### src/rtl/fetch_redirect_sched_pkg.sv
// fetch_redirect_sched_pkg: shared fetch encodings for the redirect source and the redirect FSM state
package fetch_redirect_sched_pkg;
  typedef enum logic [1:0] {
    REDIR_NONE   = 2'b00,
    REDIR_ID     = 2'b01,
    REDIR_EX     = 2'b10,
    REDIR_COMMIT = 2'b11
  } redir_src_e;
  typedef enum logic [1:0] {
    IDLE   = 2'd0,
    FLUSH  = 2'd1,
    REFILL = 2'd2
  } fsm_state_e;
endpackage

### src/rtl/redirect_prio_sel.sv
// redirect_prio_sel: commit > EX > ID priority mux with state-based accept mask; ports: three req/pc pairs, state, in-flight src in; accept/src/pc out
module redirect_prio_sel
  import fetch_redirect_sched_pkg::*;
#(
  parameter int PC_W = 32
) (
  input  logic            commit_req,
  input  logic [PC_W-1:0] commit_pc,
  input  logic            ex_req,
  input  logic [PC_W-1:0] ex_pc,
  input  logic            id_req,
  input  logic [PC_W-1:0] id_pc,
  input  fsm_state_e      state,
  input  redir_src_e      cur_src,
  output logic            accept,
  output redir_src_e      src,
  output logic [PC_W-1:0] pc
);
  logic idle;
  logic ex_ok;
  logic id_ok;
  assign idle = state == IDLE;
  // EX cannot override a commit redirect still in flight; ID only matters when nothing is in flight
  assign ex_ok = ex_req && (idle || cur_src != REDIR_COMMIT);
  assign id_ok = id_req && idle;
  always_comb begin
    accept = commit_req || ex_ok || id_ok;
    src = commit_req ? REDIR_COMMIT : ex_ok ? REDIR_EX : id_ok ? REDIR_ID : REDIR_NONE;
    pc = commit_req ? commit_pc : ex_ok ? ex_pc : id_pc;
  end
endmodule

### src/rtl/fetch_redirect_sched.sv
// fetch_redirect_sched: arbitrates commit/EX/ID redirects, pulses redirect PC, flushes fetch for FLUSH_CYCLES then waits for refill; optional REDIRECT_STATS_EN adds per-source counters and statClr_i
module fetch_redirect_sched
  import fetch_redirect_sched_pkg::*;
#(
  parameter int PC_W         = 32,
  parameter int FLUSH_CYCLES = 2,
  parameter int CNT_W        = 16
) (
  input  logic            clk,
  input  logic            reset,
  input  logic            commitRedirect_i,
  input  logic [PC_W-1:0] commitPC_i,
  input  logic            exRedirect_i,
  input  logic [PC_W-1:0] exPC_i,
  input  logic            idRedirect_i,
  input  logic [PC_W-1:0] idPC_i,
  input  logic            fs1Ready_i,
`ifdef REDIRECT_STATS_EN
  input  logic            statClr_i,
  output logic [CNT_W-1:0] statCommit_o,
  output logic [CNT_W-1:0] statEx_o,
  output logic [CNT_W-1:0] statId_o,
`endif
  output logic            redirectValid_o,
  output logic [PC_W-1:0] redirectPC_o,
  output logic [1:0]      redirectSrc_o,
  output logic            flushFS1_o,
  output logic            flushFS2_o,
  output logic            stallFetch_o,
  output logic            busy_o
);
  fsm_state_e      state, state_n;
  logic [3:0]      cnt, cnt_n;
  redir_src_e      src_q, sel_src;
  logic [PC_W-1:0] sel_pc;
  logic            accept;
  redirect_prio_sel #(.PC_W(PC_W)) u_sel (
    .commit_req(commitRedirect_i),
    .commit_pc (commitPC_i),
    .ex_req    (exRedirect_i),
    .ex_pc     (exPC_i),
    .id_req    (idRedirect_i),
    .id_pc     (idPC_i),
    .state     (state),
    .cur_src   (src_q),
    .accept    (accept),
    .src       (sel_src),
    .pc        (sel_pc)
  );
  assign redirectSrc_o = src_q;
  // any accepted redirect (including preemption) restarts the flush window
  always_comb begin
    state_n = state;
    cnt_n = cnt;
    if (accept) begin
      state_n = FLUSH;
      cnt_n = 4'(FLUSH_CYCLES - 1);
    end else if (state == FLUSH) begin
      state_n = cnt == 4'd0 ? REFILL : FLUSH;
      cnt_n = cnt == 4'd0 ? cnt : cnt - 4'd1;
    end else if (state == REFILL && fs1Ready_i) begin
      state_n = IDLE;
    end
  end
  // outputs are registered from the next state so they line up with the state they describe
  always_ff @(posedge clk or negedge reset) begin
    if (!reset) begin
      state <= IDLE;
      cnt <= 4'd0;
      src_q <= REDIR_NONE;
      redirectValid_o <= 1'b0;
      redirectPC_o <= '0;
      flushFS1_o <= 1'b0;
      flushFS2_o <= 1'b0;
      stallFetch_o <= 1'b0;
      busy_o <= 1'b0;
    end else begin
      state <= state_n;
      cnt <= cnt_n;
      redirectValid_o <= accept;
      if (accept) begin
        src_q <= sel_src;
        redirectPC_o <= sel_pc;
      end
      flushFS1_o <= state_n == FLUSH;
      flushFS2_o <= state_n == FLUSH;
      stallFetch_o <= state_n == FLUSH;
      busy_o <= state_n != IDLE;
    end
  end
`ifdef REDIRECT_STATS_EN
  always_ff @(posedge clk or negedge reset) begin
    if (!reset) begin
      statCommit_o <= '0;
      statEx_o <= '0;
      statId_o <= '0;
    end else if (statClr_i) begin
      statCommit_o <= '0;
      statEx_o <= '0;
      statId_o <= '0;
    end else if (accept) begin
      if (sel_src == REDIR_COMMIT && !(&statCommit_o)) statCommit_o <= statCommit_o + 1'b1;
      if (sel_src == REDIR_EX && !(&statEx_o)) statEx_o <= statEx_o + 1'b1;
      if (sel_src == REDIR_ID && !(&statId_o)) statId_o <= statId_o + 1'b1;
    end
  end
`else
  logic unused_cnt_w;
  assign unused_cnt_w = ^CNT_W;
`endif
endmodule

### config.mk
export PLATFORM = ihp-sg13g2
export DESIGN_NAME = fetch_redirect_sched
export DESIGN_NICKNAME = d
export VERILOG_FILES = /design/src/rtl/fetch_redirect_sched_pkg.sv /design/src/rtl/redirect_prio_sel.sv /design/src/rtl/fetch_redirect_sched.sv
export SDC_FILE = /design/constraint.sdc
export NUM_CORES = 1
export LEC_CHECK = 0
export ABC_CLOCK_PERIOD_IN_PS = 2500
export BUFFER_PORTS_ARGS = -buffer_cell sg13g2_buf_2
export CAP_MARGIN = 25
export CORE_ASPECT_RATIO = 0.5
export CORE_MARGIN = 17
export CORE_UTILIZATION = 29
export CTS_CLUSTER_SIZE = 7
export DETAILED_ROUTE_END_ITERATION = 16
export HOLD_SLACK_MARGIN = 0.1
export RECOVER_POWER = 100
export SLEW_MARGIN = 20
export SYNTH_ARGS = -nofsm -noshare
export SYNTH_HDL_FRONTEND = slang
export SYNTH_HIERARCHICAL = 1
export SYNTH_SLANG_ARGS = --single-unit
### constraint.sdc
create_clock -name clk -period 2.5 [get_ports clk]
set_input_delay 0.25 -clock clk [delete_from_list [all_inputs] [get_ports clk]]
set_output_delay 0.25 -clock clk [all_outputs]
set_load 0.01 [all_outputs]
Yosys cells after proc, flatten, opt, wreduce, memory -nomap -nowiden

Cells that the tools add are included.
Widths: inputs -> output; s select.

Bits of input ports: 102
Flip-flop bits (word level): 43
Output and inout port bits: 39

Equal/unequal tests: 5
Reductions and logical operators: 11
Multiplexer cells: 12
Add/sub/neg operators: 1

Operator list:

| cell                | number |
|---|---|
| $mux 32             | 2 |
| $mux 2              | 6 |
| $mux 4              | 3 |
| $eq 2x1->1 const B  | 2 |
| $logic_not 4->1     | 1 |
| $ne 2x2->1 const B  | 2 |
| $reduce_bool 2->1   | 2 |
| $sub 4x1->4 const B | 1 |
| $logic_and 1x1->1   | 3 |
| $logic_or 1x1->1    | 3 |
| $eq 2x2->1 const B  | 1 |
| $logic_not 2->1     | 1 |
| $reduce_and 2->1    | 1 |
| $mux 1              | 1 |

Logic depth before layout (Yosys ltp)

Gate-level depths: netlist of run 1.

Word-level depth: 7
Mapped depth: 8
Mapped depth without buffers: 5

By module

The synthesis of run 1 kept the hierarchy.

Modules (own cells, without submodules):

| module               | instances | sequential area each (µm²) | cells an instance | area an instance (µm²) |
|---|---|---|---|---|
| fetch_redirect_sched | 1         | 2106.5                     | 109               | 3046.3 |
| redirect_prio_sel    | 1         | 0.0                        | 203               | 2549.9 |

Worst setup path before layout of run 1

Ideal clock, no wire load.

Path kind: input to register
From: input port exRedirect_i
To: register redirectPC_o[13]
Setup slack: 1.442 ns
Setup time: 0.118 ns
Buffers on the path: 4
Arrival: 0.940 ns
Stages on the path: 7
Cells stage by stage: buf_8 > buf_2 > o21ai_1 > nand3_1 > buf_2 > buf_2 > mux2_1

Word-level cells in the longest chain between the ends: 3
Elaborated cells between the ends (all ways): 5
Those cells by class: 2 x mux; 3 x reduce/logical

Ends and longest elaborated chain:

| element                       | RTL line                   | text |
|---|---|---|
| from (decl)                   | fetch_redirect_sched.sv:13 | `input logic exRedirect_i,` |
| $logic_and 1x1->1             | redirect_prio_sel.sv:24    | `assign ex_ok = ex_req && (idle \|\| cur_src != REDIR_COMMIT);` |
| $logic_or 1x1->1 (2 in a row) | redirect_prio_sel.sv:27    | `accept = commit_req \|\| ex_ok \|\| id_ok;` |
| named net accept              | fetch_redirect_sched.sv:36 | `logic accept;` |
| to (signal assigned)          | fetch_redirect_sched.sv:83 | `redirectPC_o <= sel_pc;` |
| to (decl)                     | fetch_redirect_sched.sv:25 | `output logic [PC_W-1:0] redirectPC_o,` |

The timed path passes the listed nets, and every way through them passes these cells.
A chain may end at the register's enable or synchronous reset.

Worst setup path in the final report of run 1

From: register state[0]
To: register redirectPC_o[2]

Word-level cells in the longest chain between the ends: 5
Elaborated cells between the ends (all ways): 8
Those cells by class: 2 x mux; 6 x reduce/logical

Ends and longest elaborated chain:

| element                | RTL line                   | text |
|---|---|---|
| from (decl)            | fetch_redirect_sched.sv:32 | `fsm_state_e state, state_n;` |
| from (signal assigned) | fetch_redirect_sched.sv:78 | `state <= state_n;` |
| $logic_not 2->1 *      | redirect_prio_sel.sv:22    | `assign idle = state == IDLE;` |
| $logic_or 1x1->1       | redirect_prio_sel.sv:24    |  |
| $logic_and 1x1->1      | redirect_prio_sel.sv:24    |  |
| $logic_or 1x1->1       | redirect_prio_sel.sv:27    |  |
| $logic_or 1x1->1 *     | redirect_prio_sel.sv:27    |  |
| named net accept       | fetch_redirect_sched.sv:36 |  |

Mark *: on every way through the listed nets, which the timed path passes. The rest lies on a longest branch.

==> key figures, run 1 <==
Setup path
  • CP Launch Type: flop
  • Critical Path Fanout Max: 8
  • Crit path from: state[0]
  • Most frequent CP cell: buf_1
  • Worst reg2reg startpoint: state[0]
  • Crit-path slowest cell: nand3_1
  • R2R depth: 6
  • CP required: 2.55 ns
  • CP cell instances: nor2_1 -> o21ai_1 -> nand3_1 -> buf_1 -> buf_1 -> mux2_1
  • Max incr delay on CP: between 0.3 and 0.4 ns
  • Crit path depth: 6
  • Cell family with most CP delay: simple AND/OR/NAND/NOR gates
  • Setup CP Type: flop to flop
  • CP arrival: 1.59 ns
  • Crit path buf inv count: 2
  • Setup crit end kind: flop

Final layout
  • Count of inserted antenna diode cells: 0
  • Final net count: 583
  • Layout Cell Area excl Fill: ~0.0067 mm2
  • # fillers: 1,231
  • Ratio of cells with drive above 1 in the final layout: 0.2355
  • Area Overhead vs Synth: 20.06%

Timing
  • Setup_tns: 0 ns
  • Final WS setup: 0.9641 ns
  • Final slew viol count: 0
  • Final setup violating endpoints: 0
  • Max-fanout violation count: 0
  • Final worst path period need: about 1.5 ns
  • RSZ-0062 raised after global routing: no
  • Max Freq: about 0.65 GHz
  • Actual slew at the worst max-slew pin: ~0.33 ns
  • Final Hold Fails: 0
  • Hold_ws: 0.2254 ns
  • Skew final: 0.002605 ns
  • Ratio of final minimum period to clock period: 0.6144
  • Slew headroom: 0.8669

Synthesis
  • Post-synth top area share: 0.3764
  • Synthesized area per cell: 17.94 um2
  • Primary FF master, synth: dfrbpq_1
  • Seq/Total Area, Yosys: 0.3764
  • Syn_nets: between 400 and 500
  • Area leader, netlist: dfrbpq_1
  • Synth area leaders: dfrbpq_1 (38%), mux2_1 (11%), buf_8 (7.6%)
  • Syn. warnings: 4
  • Post-synth top cells: dfrbpq_1 (43), mux2_1 (34), a21o_1 (33), nand3b_1 (33), nand4_1 (33)
  • Most frequent cell after synthesis: dfrbpq_1
  • Post-Synthesis Cell Area: approximately 0.0056 mm2
  • Synth Instances: 312
  • Distinct cells, synth: 27
  • Seq cells post-synth: 43

Clocking
  • Total CTS buffers: 9
  • CTS max path bufs: 2
  • Clk root buf: buf_8
  • TritonCTS clock tree: done
  • Hold Buf Count CTS: 0
  • Post-cts sizing count: 0
  • Htree depth: 3
  • CTS clock-pin slew for the worst setup and hold paths: roughly 0.030 ns
  • Clock Latency Late Sink: about 0.17 ns
  • Clock sink total: 43
  • Setup Buffers After CTS: 0

Placed design
  • Placed cell areas: between 0.006 and 0.007 mm2
  • Pre-CTS setup slack: roughly 1 ns
  • IO buf count: between 100 and 150
  • Dpl hpwl: between 10 and 15 mm
  • Gpl congestion: 0.5127

Die
  • Starting density of the core: 0.3025
  • Core area: 0.01851 mm2
  • Ports: between 100 and 150
  • N_taps: 0
  • Chip Height: between 100 and 150 um
  • # rows: 25
  • Die span in x: 230.5 um
  • Die area: between 0.03 and 0.04 mm2

GRT
  • Grt total ovfl: 0
  • All-layer global routing usage: 0.06275
  • Initial antenna violation count: 0
  • First-pass GRT wire length: around 22 mm
  • Vias in the first global route: approximately 3,100
  • Largest net degree at the start of global routing: 9

Drt
  • Drt via density: roughly 6.1
  • Vias: about 3,000
  • Wire length per cell: ~30 um
  • Initial drt markers: ~180
  • DRT Pass-1 Iters: 4
  • Post-route ant nets: 0
  • DRC: 0
  • Final WL: between 10 and 15 mm

Min path
  • Hold WC Path Type: input port to flop
  • Hold Crit Depth: 2
  • Hold_sp: fs1Ready_i

Power
  • Psw: just over 500 uW
  • Internal: roughly 1600 uW
  • Pwr per Cell Area: 314.9 mW/mm2
  • Overall power: 2116 uW
  • Logic pwr share: 0.246
  • Sw Ratio: 0.2396
  • Leakage power: between 0.7 and 0.8 uW
  • Clock Power Share: 0.215
  • Part of the power in registers: 0.539
  • Peak supply drop: 0.004249 V

Status
  • Status: finished, final reports clean

Flow run
  • # Max-Cap Violations: 0
-- through the flow --
| stage | std cells | util |
|---|---|---|
| 5_1_grt | 484 | 0.3631 |
| 3_3_place_gp | 470 | 0.3542 |
| 6_report | 484 | 0.3631 |
| 4_1_cts | 484 | 0.3672 |
| 3_5_place_dp | 470 | 0.3542 |
| 2_1_floorplan | 312 | - |
-- worst reg2reg max path, delay by kind of cell, from the launching register on --
kind	cells	stage delay (ns)
buffers and inverters	2	0.43
flip-flops	1	0.25
AND/OR/NAND/NOR	2	0.43
AO/OA/AOI/OAI	1	0.14
multiplexers	1	0.17
-- power groups by stage --
stage	clock [uW]	sequential (uW)	combinational (uW)
floorplan	0	1160	368
global placement	0	1150	546
detailed placement	0	1150	555
CTS	467	1150	554
global route	494	1160	580
finish	456	1140	521
-- layout make-up --
cell class | count | area (um2) | area share
Multi-Input combinational cell | 227 | 2743 | 0.4082
Timing Repair Buffer | 196 | 1604 | 0.2387
Clock inverter | 5 | 27.22 | 0.004050
Sequential cell | 43 | 2107 | 0.3134
Inverter | 4 | 27.22 | 0.004050
Clock buffer | 9 | 212.3 | 0.03159
-- sequential cells by signal, summed over array words and instances (netlist names) --
| register | cells |
|---|---|
| redirectSrc_o | 2 |
| state | 2 |
| redirectPC_o | 32 |
| cnt | 4 |
| busy_o | 1 |
| redirectValid_o | 1 |
| stallFetch_o | 1 |
-- placed cells by master (no fill, tap or decap), types with 2 or more instances in the layout --
cell	netlist	final
nand3_1	32	32
nor3_1	3	3
a21o_1	33	33
nand2_1	5	5
nand3b_1	33	33
dfrbpq_1	43	43
buf_8	18	9
or4_1	2	2
buf_1	4	96
mux2_1	34	34
nor2_1	3	3
o21ai_1	6	6
nand2b_1	2	2
inv_1	3	8
nand4_1	33	33
a21oi_1	3	3
buf_2	5	100
a22oi_1	32	32
-- logic make-up (layout without fill, tap and decap cells) --
kind of cell / Yosys count / in the layout / share of synthesized area
buf+inv: 42 / 214 / 0.1336
simple gates: 119 / 119 / 0.2283
mux: 34 / 34 / 0.1102
flops: 43 / 43 / 0.3764
compound gates: 74 / 74 / 0.1515
-- final timing paths --
path                               endpoint  slack, ns
setup / recovery            redirectPC_o[2]       0.96
hold / removal                       busy_o       0.23
setup reg to reg            redirectPC_o[2]       0.96
hold reg to reg                      cnt[3]       0.31
max in group asynchronous  redirectPC_o[28]       1.46
min in group asynchronous  redirectPC_o[13]       0.36
-- per-layer routing --
metal,GRT usage,part of all wire,up-vias,wire length (um)
Metal5,0,0,-,0
Metal4,0,0.029,2,424
Metal3,0.08882,0.38,71,5553
Metal2,0.1732,0.59,1313,8483
Metal1,-,-,1566,-
(Power assumes the default switching activity.)
==> run 2, diff against run 1 <==
--- a/config.mk
+++ b/config.mk
@@ -5,7 +5,8 @@
 export SDC_FILE = /design/constraint.sdc
 export NUM_CORES = 1
 export LEC_CHECK = 0
-export ABC_CLOCK_PERIOD_IN_PS = 2500
+export ABC_AREA = 1
+export ABC_CLOCK_PERIOD_IN_PS = 1350
 export BUFFER_PORTS_ARGS = -buffer_cell sg13g2_buf_2
 export CAP_MARGIN = 25
 export CORE_ASPECT_RATIO = 0.5
==> constraint.sdc (replaced) <==
create_clock -name clk -period 1.35 [get_ports clk]
set_input_delay 0.135 -clock clk [delete_from_list [all_inputs] [get_ports clk]]
set_output_delay 0.135 -clock clk [all_outputs]
set_load 0.01 [all_outputs]
==> run 2 against run 1 <==
  * Critical path depth is 2 higher
  * Area after synthesis is 12% lower
  * Combinational power is 96% higher
  * Final cell count is 9.7% higher
  * Hold slack worse by 0.029 ns
  * Routed wire length is 16% lower
  * Maximum frequency is 27% higher
  * Largest power group unchanged
  * Count of clock-buffer cells in the layout stayed put
  * Clock power is 83% higher
  * Synthesized cell count is 18% higher
==> key figures, run 2 <==
Timing
  • Setup_tns: 0 ns
  • RSZ-0062 raised after global routing: no
  • Max Freq: approximately 0.83 GHz
  • Final WS setup: around 0.14 ns
  • Slew headroom: 0.9097
  • Skew final: around 0.0058 ns
  • Ratio of final minimum period to clock period: 0.8941
  • Final worst path period need: between 1 and 1.5 ns
  • Actual slew at the worst max-slew pin: ~0.23 ns
  • Final setup violating endpoints: 0
  • Hold_ws: between 0.15 and 0.2 ns
  • Final Hold Fails: 0
  • Max-fanout violation count: 0
  • Final slew viol count: 0

Synthesis
  • Seq cells post-synth: between 40 and 50
  • Largest family of logic cells by synthesized area: simple AND/OR/NAND/NOR gates
  • Synth Instances: between 300 and 400
  • Area leader, netlist: dfrbpq_1
  • Simple-Gate Fraction of Synth Area: 0.3078
  • Syn. warnings: 4
  • Seq/Total Area, Yosys: 0.4270
  • Synthesized area per cell: between 10 and 15 um2
  • Complex-gate fraction of the synthesized area: 0.007356
  • Syn_nets: 469
  • Most frequent cell after synthesis: nand2_1
  • Primary FF master, synth: dfrbpq_1
  • Synth area leaders: dfrbpq_1 (43%), nand2_1 (19%), mux2_1 (13%)
  • Xor/xnor share of the synthesized area: 0.005885
  • Post-synthesis mux area share: 0.1250
  • Post-synth top cells: nand2_1 (131), inv_1 (73), dfrbpq_1 (43)
  • Distinct cells, synth: 20
  • Post-Synthesis Cell Area: about 0.005 mm2
  • Post-synth top area share: 0.4270

Flow run
  • # Max-Cap Violations: 0

Clocking
  • TritonCTS clock tree: done
  • Clock sink total: 43
  • Hold Buf Count CTS: 0
  • Clk root buf: buf_8
  • Clock Latency Late Sink: between 0.15 and 0.2 ns
  • CTS max path bufs: 2
  • Setup Buffers After CTS: 0
  • Post-cts sizing count: 0
  • CTS clock-pin slew for the worst setup and hold paths: around 0.030 ns
  • Total CTS buffers: 9
  • Htree depth: 3

Drt
  • Initial drt markers: 79
  • Post-route ant nets: 0
  • DRC: 0
  • Drt via density: a little under 5
  • Metal4 WL post-DR: about 300 um
  • Final WL: 12.14 mm
  • Routed wl Metal3: around 4.6 mm
  • DRT Metal2 WL: between 7 and 8 mm
  • Wire length per cell: between 20 and 25 um
  • Vias: between 2,000 and 3,000
  • DRT Pass-1 Iters: 4

Min path
  • Hold WC Path Type: input port to flop

Power
  • Peak supply drop: between 0.015 and 0.02 V
  • Leakage power: approximately 0.63 uW
  • Pwr per Cell Area: 633.1 mW/mm2

GRT
  • Largest net degree at the start of global routing: 9
  • All-layer global routing usage: 0.05798
  • Grt total ovfl: 0
  • First-pass GRT wire length: 18.11 mm
  • Initial antenna violation count: 0
  • Vias in the first global route: 2,684

Final layout
  • Ratio of cells with drive above 1 in the final layout: 0.2429
  • # fillers: 1,052
  • Seq. cell area: around 0.0021 mm2
  • Count of inserted antenna diode cells: 0
  • Most frequent cells in the layout: nand2_1 (132), buf_2 (102), inv_1 (78)
  • Most common cell after layout, fill and taps aside: nand2_1
  • Final core occ: 0.3998
  • Biggest regs: redirectPC_o: 32 flops, cnt: 4 flops
  • Final net count: 630
  • Multi-input gate area in the final layout: roughly 0.0022 mm2
  • Largest register by flop count: redirectPC_o
  • Largest register FFs: 32
  • Area Overhead vs Synth: 29.53%

Placed design
  • Pre-CTS setup slack: approximately 0.12 ns
  • IO buf count: 140
  • Gpl congestion: ~0.53
  • Dpl hpwl: between 10 and 15 mm

Status
  • Status: finished, final reports clean

Setup path
  • Critical Path Fanout Max: 8
  • Setup crit end kind: flop
  • CP required: around 1.4 ns
  • Setup CP Type: flop to flop
  • CP arrival: around 1.3 ns
  • CP Launch Type: flop

Die
  • Core area: approximately 0.016 mm2
  • Die span in x: approximately 220 um
  • Chip Height: between 100 and 150 um
  • Starting density of the core: 0.3087
  • # rows: 23
  • Die area: about 0.028 mm2
  • Ports: about 140
  • N_taps: 0
## run 2: kinds of logic (layout without fill, tap and decap cells)
group | Yosys count | count (layout)
DFF | 43 | 43
and+or+nand+nor | 191 | 191
muxes | 34 | 34
buffers and inverters | 93 | 257
xor gates and xnor gates | 2 | 2
AOI/OAI and AO/OA | 4 | 4
## run 2: path summary, 6_finish.rpt
kind                                     to  cells after the start  slack, ns  startpoint
max in group asynchronous  redirectSrc_o[1]                      3       0.58       reset
min in group asynchronous   redirectPC_o[1]                      1       0.23       reset
min reg2reg                          cnt[3]                      2       0.27      cnt[3]
max reg2reg                redirectPC_o[14]                      8       0.14    state[0]
max                        redirectPC_o[14]                      8       0.14    state[0]
min                                state[1]                      4       0.20  fs1Ready_i
## run 2: critical path, stage by stage, from the launching register on
cell and delay [ns]:
dfrbpq_1 0.22, nor2_2 0.07, inv_1 0.03, nand2_1 0.05
nand2_2 0.07, nand3_1 0.20, buf_1 0.19, buf_2 0.13
mux2_1 0.13
## run 2: where the power goes
part           switching (uW)  internal (uW)
registers                 112           2080
logic                     534            487
clock network             333            501
## run 2: cell type report
cell class                 count  share of cell area
clock buffer                   9             0.03322
timing repair buffer         169              0.2257
multi-input combinational    231              0.3438
inverter                      74             0.06332
clock inverter                 5            0.004259
sequential                    43              0.3296
## run 2: metrics by stage
stage	cells	instance area (um2)	power (uW)
after floorplan	367	4933	2851
after global placement	517	6242	3308
after detailed placement	517	6242	3320
after CTS	531	6481	4159
after global routing	531	6390	4274
final	531	6390	4046
## run 2: per-layer routing
metal	part of all wire	track usage	vias to the layer above
Metal4	0.025	0	0
Metal3	0.38	0.08364	29
Metal1	-	-	1463
Metal2	0.60	0.1580	1069
Metal5	0	0	-
==> run 3, diff against run 2 <==
--- a/config.mk
+++ b/config.mk
@@ -5,7 +5,6 @@
 export SDC_FILE = /design/constraint.sdc
 export NUM_CORES = 1
 export LEC_CHECK = 0
-export ABC_AREA = 1
 export ABC_CLOCK_PERIOD_IN_PS = 1350
 export BUFFER_PORTS_ARGS = -buffer_cell sg13g2_buf_2
 export CAP_MARGIN = 25
==> constraint.sdc (replaced) <==
create_clock -name clk -period 1.35 [get_ports clk]
set_input_delay 0.135 -clock clk [delete_from_list [all_inputs] [get_ports clk]]
set_output_delay 0.135 -clock clk [all_outputs]
set_load 0.02 [all_outputs]
==> run 3 against run 2 <==
  * Worst setup slack worse by 0.026 ns
  * Critical path type unchanged
  * First-iteration DRC count rose to 2.8 times the previous value
  * Hold slack worse by 0.059 ns
  * Sequential power down 4%
  * Total power down 0.18%
  * Global-route usage up 0.28 points
  * Count of clock-buffer cells in the layout unchanged
  * Register-to-register slack worse by 0.03 ns
  * Sequential share of layout area down 2.2 points
  * Maximum frequency down 2.1%
==> key figures, run 3 (synthesis gave the netlist of run 1 again) <==
Power
  • Part of the power in registers: 0.521
  • Logic pwr share: 0.274
  • Pwr per Cell Area: roughly 590 mW/mm2
  • Clock Power Share: 0.204
  • Leakage power: roughly 0.76 uW
  • Sw Ratio: 0.2500
  • Internal: ~3000 uW
  • Psw: ~1000 uW
  • Peak supply drop: approximately 0.0094 V
  • Overall power: roughly 4000 uW

Timing
  • Ratio of final minimum period to clock period: 0.9136
  • RSZ-0062 raised after global routing: no
  • Max Freq: ~0.81 GHz
  • Max-fanout violation count: 0
  • Actual slew at the worst max-slew pin: roughly 0.24 ns
  • Final worst path period need: 1.233 ns
  • Skew final: between 0.002 and 0.0025 ns
  • Slew headroom: 0.9036
  • Final slew viol count: 0
  • Final Hold Fails: 0
  • Hold_ws: approximately 0.14 ns
  • Setup_tns: 0 ns
  • Final setup violating endpoints: 0

Final layout
  • # fillers: ~1,200
  • Count of inserted antenna diode cells: 0
  • Largest register FFs: 32
  • Most common cell after layout, fill and taps aside: buf_2
  • Ratio of cells with drive above 1 in the final layout: 0.2581
  • Largest register by flop count: redirectPC_o
  • Seq. cell area: 0.002107 mm2
  • Final net count: between 500 and 600
  • Layout Cells excl Fill: 492
  • Layout Cell Area excl Fill: just under 0.007 mm2
  • Area Overhead vs Synth: 22.50%
  • Most frequent cells in the layout: buf_2 (108), buf_1 (91), dfrbpq_1 (43)
  • Biggest regs: redirectPC_o: 32 flops, cnt: 4 flops
  • Multi-input gate area in the final layout: about 0.0027 mm2

Drt
  • Initial drt markers: 224
  • Post-route ant nets: 0
  • DRT Pass-1 Iters: 4
  • Vias: just under 3,000
  • DRC: 0
  • Wire length per cell: around 29 um
  • Drt via density: roughly 6.0
  • Final WL: 14.13 mm

Min path
  • Hold Path End: busy_o
  • Hold WC Path Type: input port to flop
  • Hold_sp: fs1Ready_i
  • Hold Crit Depth: 2

Clocking
  • Clk root buf: buf_8
  • Htree depth: 3
  • Setup Buffers After CTS: 0
  • CTS max path bufs: 2
  • Clock Latency Late Sink: about 0.17 ns
  • TritonCTS clock tree: done
  • Total CTS buffers: 9
  • Hold Buf Count CTS: 0
  • Post-cts sizing count: 0
  • Clock sink total: 43
  • CTS clock-pin slew for the worst setup and hold paths: 0.03 ns

Die
  • Chip Height: around 130 um
  • N_taps: 0
  • Die span in x: about 230 um
  • Starting density of the core: 0.3025
  • Ports: about 140
  • Die area: between 0.03 and 0.04 mm2
  • # rows: 25
  • Core area: about 0.019 mm2

Setup path
  • CP Launch Type: flop
  • R2R depth: 6
  • R2R setup slack: between 0.1 and 0.15 ns
  • Setup CP Type: flop to flop
  • Critical Path Fanout Max: 8
  • Worst reg2reg startpoint: state[0]
  • CP required: 1.40 ns
  • CP arrival: approximately 1.3 ns
  • Setup crit end kind: flop
  • Reg2reg end: redirectPC_o[8]

Placed design
  • IO buf count: 140
  • Gpl congestion: around 0.51
  • Placed cell areas: ~0.0067 mm2
  • DP Cell Count: 478
  • Dpl hpwl: 12.12 mm

Flow run
  • # Max-Cap Violations: 0

GRT
  • Vias in the first global route: ~3,100
  • Largest net degree at the start of global routing: 9
  • Grt total ovfl: 0
  • All-layer global routing usage: 0.06079
  • Initial antenna violation count: 0
  • First-pass GRT wire length: ~21 mm

Status
  • Status: finished, final reports clean
run 3: cell types whose count changed in the layout (fill, tap and decap cells not counted), sizes merged, moves of 7 or more:
cell | before | now
inv | 79 | 9
nand2 | 143 | 5
buf | 178 | 213
a22oi | 0 | 32
nand4 | 1 | 33
nand3b | 0 | 33
a21o | 0 | 33
nand3 | 39 | 32
run 3: power by group through the flow:
stage	clock, uW	combinational, uW	sequential, uW
after floorplan	0	684	2240
after global placement	0	1160	2130
after detailed placement	0	1180	2130
after CTS	846	1180	2120
after global routing	895	1220	2130
final	826	1110	2110
run 3: metrics by stage:
stage                     setup WS (ns)    util
after CTS                        0.1203  0.3757
after global placement           0.1986  0.3627
after floorplan                  0.3554       -
after global routing            0.01902  0.3705
after detailed placement         0.1252  0.3627
final                            0.1166  0.3705
run 3: final cells by class:
class / instances / area share
clock buffers: 9 / 0.03096
clock inverters: 5 / 0.003969
inverters: 4 / 0.003969
multi-input cells: 227 / 0.4001
flip-flops and latches: 43 / 0.3072
repair buffers: 204 / 0.2538
run 3: per-layer routing:
metal,global-route usage,routed length [um],part of all wire,vias to the layer above
Metal5,0,0,0,-
Metal4,0,315,0.022,0
Metal3,0.08937,5455,0.39,53
Metal2,0.1634,8355,0.59,1332
Metal1,-,-,-,1582
run 3: how the worst max path moves through the flow:
stage                     startpoint               end  cells after the start
finish                      state[0]   redirectPC_o[8]                      6
global route                state[0]  redirectPC_o[21]                      6
CTS                         state[0]   redirectPC_o[8]                      6
detailed placement          state[0]   redirectPC_o[8]                      6
global placement            state[0]  redirectPC_o[14]                      6
floorplan           redirectSrc_o[1]  redirectPC_o[13]                      6
run 3: critical path, cell delays in order (launching register included):
cell and delay, ns:
dfrbpq_1 0.24, nor2_1 0.09, o21ai_1 0.16, nand3_1 0.13, buf_2 0.14, buf_1 0.18
mux2_1 0.17
